`src/rtl/sync_fifo_pkg.sv`:
```
// rtl/sync_fifo_pkg.sv - shared width helper and status struct for the sync FIFO
//
// Purpose : common declarations for sync_fifo_ctrl and sync_fifo_mem.
// Contents: cnt_w(depth)   - width of pointers and occupancy count
//           fifo_status_t  - bundle of FIFO flags, convenient for flag checks
package sync_fifo_pkg;

  // One extra bit over the address width so that both full (DEPTH) and
  // empty (0) are representable, and pointers wrap modulo 2*DEPTH.
  function automatic int cnt_w(input int depth);
    return $clog2(depth) + 1;
  endfunction

  typedef struct packed {
    logic full;
    logic empty;
    logic almost_full;
    logic almost_empty;
    logic overflow;
    logic underflow;
  } fifo_status_t;

endpackage

```
`src/rtl/sync_fifo_mem.sv`:
```
// rtl/sync_fifo_mem.sv - FIFO storage array, one write port and one read port
//
// Purpose : DEPTH x DATA_W storage. Read port is registered by default, or
//           asynchronous (head fall-through) when SYNC_FIFO_FWFT_EN is defined.
// Ports   : clk, rst            clock, async active-high reset (read register only)
//           wr_en/wr_addr/wr_data  write port
//           rd_en/rd_addr       read strobe and address
//           rd_data             read word
module sync_fifo_mem
  #(parameter int DATA_W = 8,
    parameter int DEPTH  = 16,
    parameter int AW     = $clog2(DEPTH))
  (input  logic              clk,
   input  logic              rst,
   input  logic              wr_en,
   input  logic [AW-1:0]     wr_addr,
   input  logic [DATA_W-1:0] wr_data,
   input  logic              rd_en,
   input  logic [AW-1:0]     rd_addr,
   output logic [DATA_W-1:0] rd_data);

  // Contents are deliberately not reset; validity is tracked by the pointers.
  logic [DATA_W-1:0] mem [DEPTH];

  always_ff @(posedge clk) begin
    if (wr_en) mem[wr_addr] <= wr_data;
  end

`ifdef SYNC_FIFO_FWFT_EN
  assign rd_data = mem[rd_addr];

  logic unused_ok;
  assign unused_ok = rd_en ^ rst;
`else
  // Non-blocking read of the same address being written returns the old
  // word, which gives read-before-write when a full FIFO is read and written.
  always_ff @(posedge clk or posedge rst) begin
    if (rst)        rd_data <= '0;
    else if (rd_en) rd_data <= mem[rd_addr];
  end
`endif

endmodule

```
`src/rtl/sync_fifo_ctrl.sv`:
```
// rtl/sync_fifo_ctrl.sv - parametrised single-clock FIFO with count, thresholds, flush and sticky errors
//
// Purpose : pointers, occupancy count, threshold flags and error logic around
//           sync_fifo_mem. Define SYNC_FIFO_FWFT_EN for first-word-fall-through
//           reads; otherwise rd_data is registered one cycle after an accepted read.
// Ports   : clk, rst                 clock, async active-high reset
//           wr_en, wr_data           write request and word
//           rd_en                    read request (pop acknowledge in FWFT)
//           flush                    synchronous discard of all contents
//           clr_err                  clears overflow/underflow
//           rd_data, rd_valid        read word and its qualifier
//           count                    occupancy 0..DEPTH
//           full, empty              count==DEPTH / count==0
//           almost_full, almost_empty  count>=AF_LEVEL / count<=AE_LEVEL
//           overflow, underflow      sticky error flags
module sync_fifo_ctrl
  import sync_fifo_pkg::*;
  #(parameter int DATA_W   = 8,
    parameter int DEPTH    = 16,
    parameter int AF_LEVEL = DEPTH - 2,
    parameter int AE_LEVEL = 2)
  (input  logic                      clk,
   input  logic                      rst,
   input  logic                      wr_en,
   input  logic [DATA_W-1:0]         wr_data,
   input  logic                      rd_en,
   input  logic                      flush,
   input  logic                      clr_err,
   output logic [DATA_W-1:0]         rd_data,
   output logic                      rd_valid,
   output logic [cnt_w(DEPTH)-1:0]   count,
   output logic                      full,
   output logic                      empty,
   output logic                      almost_full,
   output logic                      almost_empty,
   output logic                      overflow,
   output logic                      underflow);

  localparam int CW = cnt_w(DEPTH);
  localparam int AW = CW - 1;

  logic [CW-1:0] wr_ptr;
  logic [CW-1:0] rd_ptr;
  logic          rd_acc;
  logic          wr_acc;
  logic          ovf_set;
  logic          unf_set;

  // Flags decode only the registered count, so they never see wr_en/rd_en.
  assign full         = (count == CW'(DEPTH));
  assign empty        = (count == '0);
  assign almost_full  = (count >= CW'(AF_LEVEL));
  assign almost_empty = (count <= CW'(AE_LEVEL));

  assign rd_acc = rd_en & ~empty & ~flush;
  // A full FIFO still takes a write when a read frees the head slot this cycle.
  assign wr_acc = wr_en & ~flush & (~full | rd_acc);

  assign ovf_set = wr_en & full & ~rd_acc & ~flush;
  assign unf_set = rd_en & empty & ~flush;

  always_ff @(posedge clk or posedge rst) begin
    if (rst) begin
      wr_ptr <= '0;
      rd_ptr <= '0;
      count  <= '0;
    end else if (flush) begin
      wr_ptr <= '0;
      rd_ptr <= '0;
      count  <= '0;
    end else begin
      if (wr_acc) wr_ptr <= wr_ptr + CW'(1);
      if (rd_acc) rd_ptr <= rd_ptr + CW'(1);
      case ({wr_acc, rd_acc})
        2'b10:   count <= count + CW'(1);
        2'b01:   count <= count - CW'(1);
        default: count <= count;
      endcase
    end
  end

  // Set beats clear when both happen in the same cycle.
  always_ff @(posedge clk or posedge rst) begin
    if (rst) begin
      overflow  <= 1'b0;
      underflow <= 1'b0;
    end else begin
      if (ovf_set)      overflow <= 1'b1;
      else if (clr_err) overflow <= 1'b0;
      if (unf_set)      underflow <= 1'b1;
      else if (clr_err) underflow <= 1'b0;
    end
  end

`ifdef SYNC_FIFO_FWFT_EN
  assign rd_valid = ~empty;
`else
  always_ff @(posedge clk or posedge rst) begin
    if (rst)        rd_valid <= 1'b0;
    else if (flush) rd_valid <= 1'b0;
    else            rd_valid <= rd_acc;
  end
`endif

  sync_fifo_mem #(
    .DATA_W (DATA_W),
    .DEPTH  (DEPTH),
    .AW     (AW)
  ) u_mem (
    .clk     (clk),
    .rst     (rst),
    .wr_en   (wr_acc),
    .wr_addr (wr_ptr[AW-1:0]),
    .wr_data (wr_data),
    .rd_en   (rd_acc),
    .rd_addr (rd_ptr[AW-1:0]),
    .rd_data (rd_data)
  );

endmodule

```
`config.mk`:
```
export PLATFORM = ihp-sg13g2
export DESIGN_NAME = sync_fifo_ctrl
export DESIGN_NICKNAME = d
export VERILOG_FILES = /design/src/rtl/sync_fifo_pkg.sv /design/src/rtl/sync_fifo_mem.sv /design/src/rtl/sync_fifo_ctrl.sv
export SDC_FILE = /design/constraint.sdc
export NUM_CORES = 1
export LEC_CHECK = 0
export BUFFER_PORTS_ARGS = -buffer_cell sg13g2_buf_2
export CAP_MARGIN = 5
export CORE_MARGIN = 17
export CORE_UTILIZATION = 40
export DETAILED_ROUTE_END_ITERATION = 8
export PLACE_DENSITY_LB_ADDON = 0.25
export SETUP_SLACK_MARGIN = 0.4
export SYNTH_ARGS = -nofsm -noshare
export SYNTH_HDL_FRONTEND = slang
export SYNTH_SLANG_ARGS = --single-unit
```
`constraint.sdc`:
```
create_clock -name clk -period 1.7 [get_ports clk]
set_clock_uncertainty 0.2 [all_clocks]
set_input_delay 0.085 -clock clk [delete_from_list [all_inputs] [get_ports clk]]
set_output_delay 0.085 -clock clk [all_outputs]
set_load 0.01 [all_outputs]
```
==> results of run 1 <==
-- final timing paths --
path | from | endpoint | slack [ps] | cells past startpoint
max reg2reg | count[1]$_DFFE_PP0P_ | u_mem.mem[14][3]$_DFFE_PP_ | 230 | 6
min | flush | u_mem.mem[7][3]$_DFFE_PP_ | 50 | 6
min reg2reg | underflow$_DFFE_PP0P_ | underflow$_DFFE_PP0P_ | 100 | 2
min in group asynchronous | rst | rd_ptr[1]$_DFFE_PP0P_ | 230 | 3
max in group asynchronous | rst | u_mem.rd_data[7]$_DFFE_PP0P_ | 640 | 5
max | count[1]$_DFFE_PP0P_ | u_mem.mem[14][3]$_DFFE_PP_ | 230 | 6
-- layout make-up --
cell class / instances / area [um2]
Fill cell: 1641 / 15400
Sequential cell: 152 / 7460
Multi-Input combinational cell: 276 / 5110
Timing Repair Buffer: 139 / 1700
Clock buffer: 49 / 1500
Tie cell: 128 / 929
Clock inverter: 8 / 43.5
Inverter: 7 / 39.9
-- cells by family after synthesis --
logic type	Yosys count	share of synthesized area
XOR/XNOR	7	0.00766
multiplexers	179	0.305
AND/OR/NAND/NOR	76	0.0565
flip-flops	152	0.561
other	1	0.000547
AO/OA/AOI/OAI	14	0.0104
buffers and inverters	60	0.0589
-- worst reg2reg max path: cells and delay by family, from the launching register on --
| kind | cells | stage delay, ps |
|---|---|---|
| mux | 1 | 200 |
| buf+inv | 1 | 140 |
| simple gates | 4 | 630 |
| flops | 1 | 180 |
-- Yosys cell counts (2+ instances only) --
| cell | n |
|---|---|
| nand3b_1 | 3 |
| nor2b_1 | 5 |
| nand2_2 | 15 |
| and2_1 | 2 |
| and3_1 | 2 |
| nor4_1 | 2 |
| nor2_1 | 12 |
| buf_1 | 25 |
| nand2b_1 | 6 |
| inv_1 | 7 |
| buf_8 | 18 |
| buf_2 | 7 |
| buf_4 | 2 |
| nor3_2 | 3 |
| mux2_1 | 138 |
| xnor2_1 | 3 |
| o21ai_1 | 5 |
| mux4_1 | 40 |
| dfrbpq_1 | 152 |
| a21oi_1 | 6 |
| xor2_1 | 4 |
| nand3_1 | 6 |
| nand2_1 | 8 |
| nor3_1 | 7 |
-- layer usage --
metal,track usage,vias up
Metal5,0,-
Metal4,0.000653,0
Metal3,0.100,66
Metal2,0.157,1974
Metal1,-,2331
-- flip-flops by register name, summed over array words and instances (netlist names) --
register and count:
u_mem.rd_data 8, overflow 1, underflow 1, rd_ptr 4, rd_valid 1, u_mem.mem 128, wr_ptr 4, count 5
-- per-stage QoR --
step	area (um2)	hold slack, ps	total power, mW	instances	setup slack [ps]
floorplan	14300	9.60	6.60	616	222
global placement	14200	61.4	6.91	647	125
detailed placement	14200	63.3	6.94	647	111
CTS	16600	12.8	11.1	746	228
global route	16800	50.9	11.5	759	91.8
finish	16800	53.2	11.1	759	233
-- repair_timing --
item / in CTS / in global routing
endpoints found under the setup margin: 148 / 153
gates resized for setup: 26 / 18
gates cloned: 0 / 0
setup buffers: 26 / 13
hold buffers: 16 / 0
endpoints found under the hold margin: 96 / 0
pin swaps: 19 / 19
-- where the power goes --
group	switching, mW	internal, mW	total, mW
Sequential	0.173	5.46	5.63
Clock	1.23	2.80	4.03
Combinational	0.519	0.958	1.48
==> flow_summary.json, run 1 <==
{
  "synth.yosys.warnings": 1,
  "die_area_mm2": 0.0467,
  "final_core_util": 0.521,
  "maxCapViolCount": 0,
  "area_growth_pct": 26.5,
  "cts_buffers": 49,
  "slew_violations": 0,
  "tightest_slew_ps": 248,
  "layout_common_cells": "dfrbpq_1 (147), mux2_1 (138), tiehi (128)",
  "overflow": 0,
  "slowest_delay_ps": 200,
  "finalSetupViolations": 0,
  "drt_iter0_drc": 187,
  "antenna_found_initial": 0,
  "drv_fanout": 1,
  "clk_latency_ps": 370,
  "violations": "fanout limit",
  "grt_max_degree": 17,
  "grtUsageTotal": 0.0628,
  "n_antenna_cell": 0,
  "cp_top_family": "simple AND/OR/NAND/NOR gates",
  "route.antenna.remaining_nets": 0,
  "peakVddDrop_mv": 6.19,
  "fin_nets": 767,
  "fmax_ghz": 0.682,
  "path_max_fanout": 8,
  "clk_path_buf_depth": 3,
  "drc": 0,
  "power.leakage_nw": 1100,
  "final_common_cell": "dfrbpq_1",
  "grt_pass1_vias": 4862,
  "cts_max_level": 5,
  "tns_ps": 0,
  "cp_data_arrival_time_ps": 1510,
  "highest_layer": "Metal4",
  "synth_flop_cell": "dfrbpq_1",
  "critPathRequiredTime_ps": 1750,
  "synth_area_leaders": "dfrbpq_1 (56%), mux2_1 (19%), mux4_1 (11%)",
  "dr.pass1.iters": 4,
  "via_count": 4371,
  "period_share": 0.863,
  "finalWirelength_um": 21700,
  "end_kind": "register",
  "critical_path_buf_inv_count": 1,
  "syn_area_mm2": 0.0133,
  "synth_seq_area_share": 0.561,
  "vias_per_cell": 5.76,
  "clkSlewWorstSetupHoldPaths_ps": 30,
  "start_util": 0.412,
  "hold_class": "input pin to register",
  "rsz0062_at_grt": "true",
  "synth-seq-cells": 152,
  "dr_wl_metal3_um": 9580,
  "final-hold-violation-count": 0,
  "grt_pass1_wl_um": 33800,
  "yosysTopAreaCellShare": 0.561,
  "well_tap_count": 0,
  "cts-root-buf": "buf_8",
  "die_y_um": 216,
  "place.gp.congestion": 0.452,
  "start_kind": "register",
  "wl_metal4_um": 324,
  "rows": 47,
  "yosysTopAreaCell": "dfrbpq_1",
  "ys_types": 35,
  "maxSlewHeadroom": 0.901,
  "chipWidth_um": 216,
  "io_pins": 34,
  "layout-drive-gt1-share": 0.209,
  "pwr_density_cell_mw_per_mm2": 663,
  "portBuffers": 33,
  "syn-mean-instance-area_um2": 27.1,
  "synth_cells": 489,
  "hpwl_um": 15700,
  "fin_crit_ps": 1470,
  "cts_tree": "built",
  "outcome": "finished with violations",
  "crit_path_cell_trace": "nor4_2 -> buf_2 -> nand3_1 -> and3_2 -> nand2_2 -> mux2_1",
  "cts.sinks": 152,
  "coreArea_mm2": 0.0322,
  "wl_per_cell_um": 28.6,
  "critPathKind": "register to register",
  "wl_metal2_um": 11800,
  "crit_slowest_cell": "mux2_1"
}
No activity file was read; power rests on OpenSTA's default activity.
==> run 2: changes to the inputs <==
--- a/config.mk
+++ b/config.mk
@@ -7,10 +7,13 @@
 export LEC_CHECK = 0
 export BUFFER_PORTS_ARGS = -buffer_cell sg13g2_buf_2
 export CAP_MARGIN = 5
+export CORE_ASPECT_RATIO = 0.75
 export CORE_MARGIN = 17
 export CORE_UTILIZATION = 40
+export CTS_CLUSTER_DIAMETER = 100
 export DETAILED_ROUTE_END_ITERATION = 8
 export PLACE_DENSITY_LB_ADDON = 0.25
+export REMOVE_ABC_BUFFERS = 1
 export SETUP_SLACK_MARGIN = 0.4
 export SYNTH_ARGS = -nofsm -noshare
 export SYNTH_HDL_FRONTEND = slang
==> run 2 against run 1 <==
  * The flow still finishes with violations (fanout limit)
  * First-iteration DRC count decreased by 20%
  * Worst hold slack got worse by 26 ps
  * Routed wire length is 6.9% higher
  * Combinational power about the same
  * Utilization up 0.26 points
  * Critical endpoint is now u_mem.mem[12][7]$_DFFE_PP_
  * Largest power group unchanged
==> flow_summary.json, run 2 (synthesis results as in run 1) <==
{
  "cp_data_arrival_time_ps": 1510,
  "cts_max_level": 5,
  "fill_cells": 1685,
  "hold_class": "input pin to register",
  "rsz0062_at_grt": "true",
  "slowest_delay_ps": 410,
  "crit_path_cell_trace": "buf_2 -> dlygate4sd3_1 -> nand2b_2 -> and3_2 -> nor3_2 -> nand2_2 -> buf_8 -> mux2_1",
  "drt_iter0_drc": 149,
  "die_area_mm2": 0.0469,
  "peakVddDrop_mv": 8.39,
  "critPathRequiredTime_ps": 1750,
  "reg.largest.list": "u_mem.mem: 128 flops, u_mem.rd_data: 8 flops, count: 5 flops",
  "outcome": "finished with violations",
  "clk_latency_ps": 370,
  "ff2ff_path_depth": 8,
  "start_kind": "input pin",
  "cts-root-buf": "buf_8",
  "finalSetupViolations": 0,
  "metal3_usage": 0.120,
  "fin_crit_ps": 1460,
  "grtUsagemetal4": 0,
  "clk_path_buf_depth": 3,
  "coreArea_mm2": 0.0325,
  "busiest_layer": "Metal2",
  "overflow": 0,
  "final_common_cell": "dfrbpq_1",
  "period_share": 0.858,
  "pwr_density_cell_mw_per_mm2": 654,
  "area_growth_pct": 28.2,
  "violations": "fanout limit",
  "portBuffers": 33,
  "drc": 0,
  "critical_path_buf_inv_count": 3,
  "route.antenna.remaining_nets": 0,
  "grtUsagemetal2": 0.155,
  "slew_violations": 0,
  "crit_slowest_cell": "dlygate4sd3_1",
  "fmax_ghz": 0.685,
  "io_pins": 34,
  "layout_common_cells": "dfrbpq_1 (146), mux2_1 (138), tiehi (128)",
  "path_max_fanout": 5,
  "maxCapViolCount": 0,
  "antenna_found_initial": 0,
  "cp_top_family": "simple AND/OR/NAND/NOR gates",
  "dr.pass1.iters": 4,
  "largest_register_ffs": 128,
  "place.gp.congestion": 0.450,
  "cts.sinks": 152,
  "start_util": 0.408,
  "final-hold-violation-count": 0,
  "fin_area_mm2": 0.0170,
  "rows": 41,
  "timing.final.ws_setup_ps": 241,
  "drv_fanout": 1,
  "n_antenna_cell": 0,
  "hpwl_um": 16100,
  "cts_tree": "built",
  "grt_max_degree": 17,
  "clkSlewWorstSetupHoldPaths_ps": 20,
  "die_y_um": 192,
  "largest-register": "u_mem.mem",
  "end_kind": "register",
  "dpl_worst_slack_ps": 98.5,
  "cts_buffers": 49,
  "grtUsageTotal": 0.0680,
  "power.leakage_nw": 1110,
  "fin_nets": 766,
  "crit_cells": 8,
  "hold_depth": 5,
  "critPathKind": "input pin to register",
  "wl_per_cell_um": 30.6,
  "grt_pass1_vias": 4958,
  "grt_pass1_wl_um": 35800,
  "chipWidth_um": 244,
  "finalWirelength_um": 23200,
  "power_mw": 11.1,
  "vias_per_cell": 5.85,
  "postPlaceCellArea_mm2": 0.0142,
  "well_tap_count": 0,
  "via_count": 4432,
  "tightest_slew_ps": 390,
  "layout-drive-gt1-share": 0.219,
  "maxSlewHeadroom": 0.844
}
run 2: cell types whose count changed in the layout (fill, tap and decap cells not counted), sizes merged:
cell	change
buf	-3
dlygate4sd3	+2
run 2: final timing paths:
kind                                 startpoint                           end  slack, ps
setup / recovery                          flush    u_mem.mem[12][7]$_DFFE_PP_        240
hold / removal                            wr_en          count[1]$_DFFE_PP0P_         30
setup reg to reg           count[1]$_DFFE_PP0P_     u_mem.mem[1][0]$_DFFE_PP_        280
hold reg to reg            overflow$_DFFE_PP0P_          overflow$_DFFE_PP0P_        100
max in group asynchronous                   rst  u_mem.rd_data[0]$_DFFE_PP0P_        700
min in group asynchronous                   rst          count[3]$_DFFE_PP0P_        240
run 2: area by class of cell:
type / count / area [um2] / area share
Clock buffer: 49 / 1500 / 0.0884
Clock inverter: 8 / 43.5 / 0.00256
Inverter: 7 / 39.9 / 0.00235
Multi-Input combinational cell: 276 / 5080 / 0.298
Sequential cell: 152 / 7460 / 0.438
Tie cell: 128 / 929 / 0.0546
Timing Repair Buffer: 138 / 1960 / 0.115
run 2: power breakdown:
group	switching [mW]	total (mW)	internal, mW
sequential	0.154	5.61	5.46
combinational	0.536	1.49	0.954
clock	1.22	4.02	2.80
run 2: worst register-to-register path, stage delays in order, from the launching register on:
cell	delay, ps
dfrbpq_1	180
nor4_2	140
buf_4	140
and3_2	190
nor3_2	60
buf_8	90
nand2_2	40
buf_8	100
mux2_1	170
run 2: what timing repair did:
item | CTS | global route
cloned | 0 | 0
hold buffers | 15 | 3
endpoints found under the setup margin | 150 | 148
pin swaps | 15 | 14
endpoints found under the hold margin | 123 | 5
setup buffers | 28 | 11
resized for setup | 46 | 16
run 2: through the flow:
step	TNS, ps	hold WS [ps]	utilization	instances
2_1_floorplan	-3920	-62.2	-	563
3_3_place_gp	0	57.9	0.436	644
3_5_place_dp	0	78.7	0.436	644
4_1_cts	0	-305	0.515	744
5_1_grt	0	43.0	0.523	758
6_report	0	26.7	0.523	758
run 2: per-layer routing:
layer,vias to the layer above,wire (um)
Metal1,2351,-
Metal2,2055,11900
Metal3,26,11100
Metal4,0,152
Metal5,-,0
==> run 3: changes to the inputs <==
--- a/config.mk
+++ b/config.mk
@@ -7,7 +7,7 @@
 export LEC_CHECK = 0
 export BUFFER_PORTS_ARGS = -buffer_cell sg13g2_buf_2
 export CAP_MARGIN = 5
-export CORE_ASPECT_RATIO = 0.75
+export CORE_ASPECT_RATIO = 0.9
 export CORE_MARGIN = 17
 export CORE_UTILIZATION = 40
 export CTS_CLUSTER_DIAMETER = 100
==> run 3 against run 2 <==
  * The flow still finishes with violations (fanout limit)
  * Worst hold slack gained 21 ps
  * Clock-buffer cell count did not move
  * Setup slack worse by 51 ps
  * Register-to-register slack worse by 90 ps
  * Global-route usage decreased by 0.33 points
  * Sequential power about the same
  * Routed wire length is 4.9% lower
  * Utilization is 1.5 points lower
  * Via count fell by 3.1%
  * Critical path type is now register to register
  * Largest cell class unchanged
  * Largest power group unchanged
  * Highest routed layer unchanged
==> flow_summary.json, run 3 (synthesis results as in run 1) <==
{
  "outcome": "finished with violations",
  "violations": "fanout limit",
  "reg.largest.list": "u_mem.mem: 128 flops, u_mem.rd_data: 8 flops, count: 5 flops",
  "final_core_util": 0.508,
  "critPathKind": "register to register",
  "hold_class": "input pin to register",
  "start_kind": "register",
  "final_common_cell": "dfrbpq_1",
  "seq_area_mm2": 0.00745,
  "power_mw": 11.1,
  "portBuffers": 33,
  "tns_ps": 0,
  "place.gp.congestion": 0.446,
  "wl_per_cell_um": 29.6,
  "cts-root-buf": "buf_8",
  "layout_common_cells": "dfrbpq_1 (148), mux2_1 (138), tiehi (128)",
  "power.leakage_nw": 1140,
  "clk_latency_ps": 370,
  "finalSetupViolations": 0,
  "grt_pass1_wl_um": 34400,
  "drv_fanout": 1,
  "period_share": 0.888,
  "cts.sinks": 152,
  "postPlaceCellArea_mm2": 0.0141,
  "fin_crit_ps": 1510,
  "largest_register_ffs": 128,
  "grt_pass1_vias": 4888,
  "final-hold-violation-count": 0,
  "via_count": 4295,
  "rsz0062_at_grt": "true",
  "largest-register": "u_mem.mem",
  "maxCapViolCount": 0,
  "chipWidth_um": 226,
  "layout-drive-gt1-share": 0.208,
  "start_util": 0.407,
  "pwr_density_cell_mw_per_mm2": 667,
  "fin_area_mm2": 0.0166,
  "fill_cells": 1686,
  "peakVddDrop_mv": 14.3,
  "fmax_ghz": 0.662,
  "hpwl_um": 16000,
  "grt_max_degree": 17,
  "end_kind": "register",
  "cts_max_level": 5,
  "rows": 45,
  "die_y_um": 207,
  "io_pins": 34,
  "wl_metal4_um": 99,
  "multiInputGateArea_mm2": 0.00509,
  "tightest_slew_ps": 278,
  "wl_metal2_um": 11700,
  "die_area_mm2": 0.0467,
  "antenna_found_initial": 0,
  "cp_data_arrival_time_ps": 1560,
  "slew_violations": 0,
  "route.antenna.remaining_nets": 0,
  "clk_path_buf_depth": 3,
  "coreArea_mm2": 0.0326,
  "cts_tree": "built",
  "vias_per_cell": 5.77,
  "maxSlewHeadroom": 0.889,
  "overflow": 0,
  "n_antenna_cell": 0,
  "area_growth_pct": 24.8,
  "whs_ps": 47.8,
  "clkSlewWorstSetupHoldPaths_ps": 30,
  "drt_iter0_drc": 149,
  "well_tap_count": 0,
  "drc": 0,
  "grtUsageTotal": 0.0647,
  "dr_wl_metal3_um": 10300,
  "critPathRequiredTime_ps": 1750,
  "fin_nets": 753,
  "dr.pass1.iters": 4,
  "cts_buffers": 49,
  "path_max_fanout": 8,
  "finalWirelength_um": 22100
}
## run 3: repair_timing
action	CTS	global route
resized for setup	20	20
setup endpoints to repair	149	153
setup buffers	23	6
hold endpoints to repair	126	3
hold buffers	14	1
pin swaps	16	15
## run 3: routing by layer
| layer | up-vias | track usage | part of all wire |
|---|---|---|---|
| Metal3 | 28 | 0.110 | 0.47 |
| Metal1 | 2308 | - | - |
| Metal4 | 0 | 0.000285 | 0.0045 |
| Metal2 | 1959 | 0.154 | 0.53 |
| Metal5 | - | 0 | 0 |
## run 3: critical path, cell delays in order (launching register included)
cell	delay, ps
dfrbpq_1	180
nor4_2	230
buf_8	130
nand3_1	120
and3_2	170
nand2_2	150
mux2_1	210
## run 3: path summary, 6_finish.rpt
check / start / end / slack, ps / depth (start not counted)
worst max-delay path: count[2]$_DFFE_PP0P_ / u_mem.mem[10][3]$_DFFE_PP_ / 190 / 6
worst min-delay path: flush / wr_ptr[2]$_DFFE_PP0P_ / 50 / 3
max in group asynchronous: rst / u_mem.rd_data[5]$_DFFE_PP0P_ / 770 / 4
worst min register to register: underflow$_DFFE_PP0P_ / underflow$_DFFE_PP0P_ / 90 / 2
worst max register to register: count[2]$_DFFE_PP0P_ / u_mem.mem[10][3]$_DFFE_PP_ / 190 / 6
min in group asynchronous: rst / rd_ptr[3]$_DFFE_PP0P_ / 190 / 3
## run 3: layout make-up
cell class                 count  area share
timing repair buffer         125      0.0906
tie                          128      0.0561
multi-input combinational    276       0.308
sequential                   152       0.450
clock buffer                  49      0.0908
inverter                       7     0.00241
clock inverter                 8     0.00263
## run 3: power by group
part,switching [mW],total [mW],internal [mW]
registers,0.164,5.62,5.46
clock network,1.24,4.04,2.80
logic,0.509,1.39,0.877
total,1.91,11.1,9.14
## run 3: stage by stage
stage / instances / setup WS [ps]
after floorplan: 563 / -434
after global placement: 644 / 131
after detailed placement: 644 / 103
after CTS: 738 / 199
after global routing: 745 / 130
final: 745 / 190
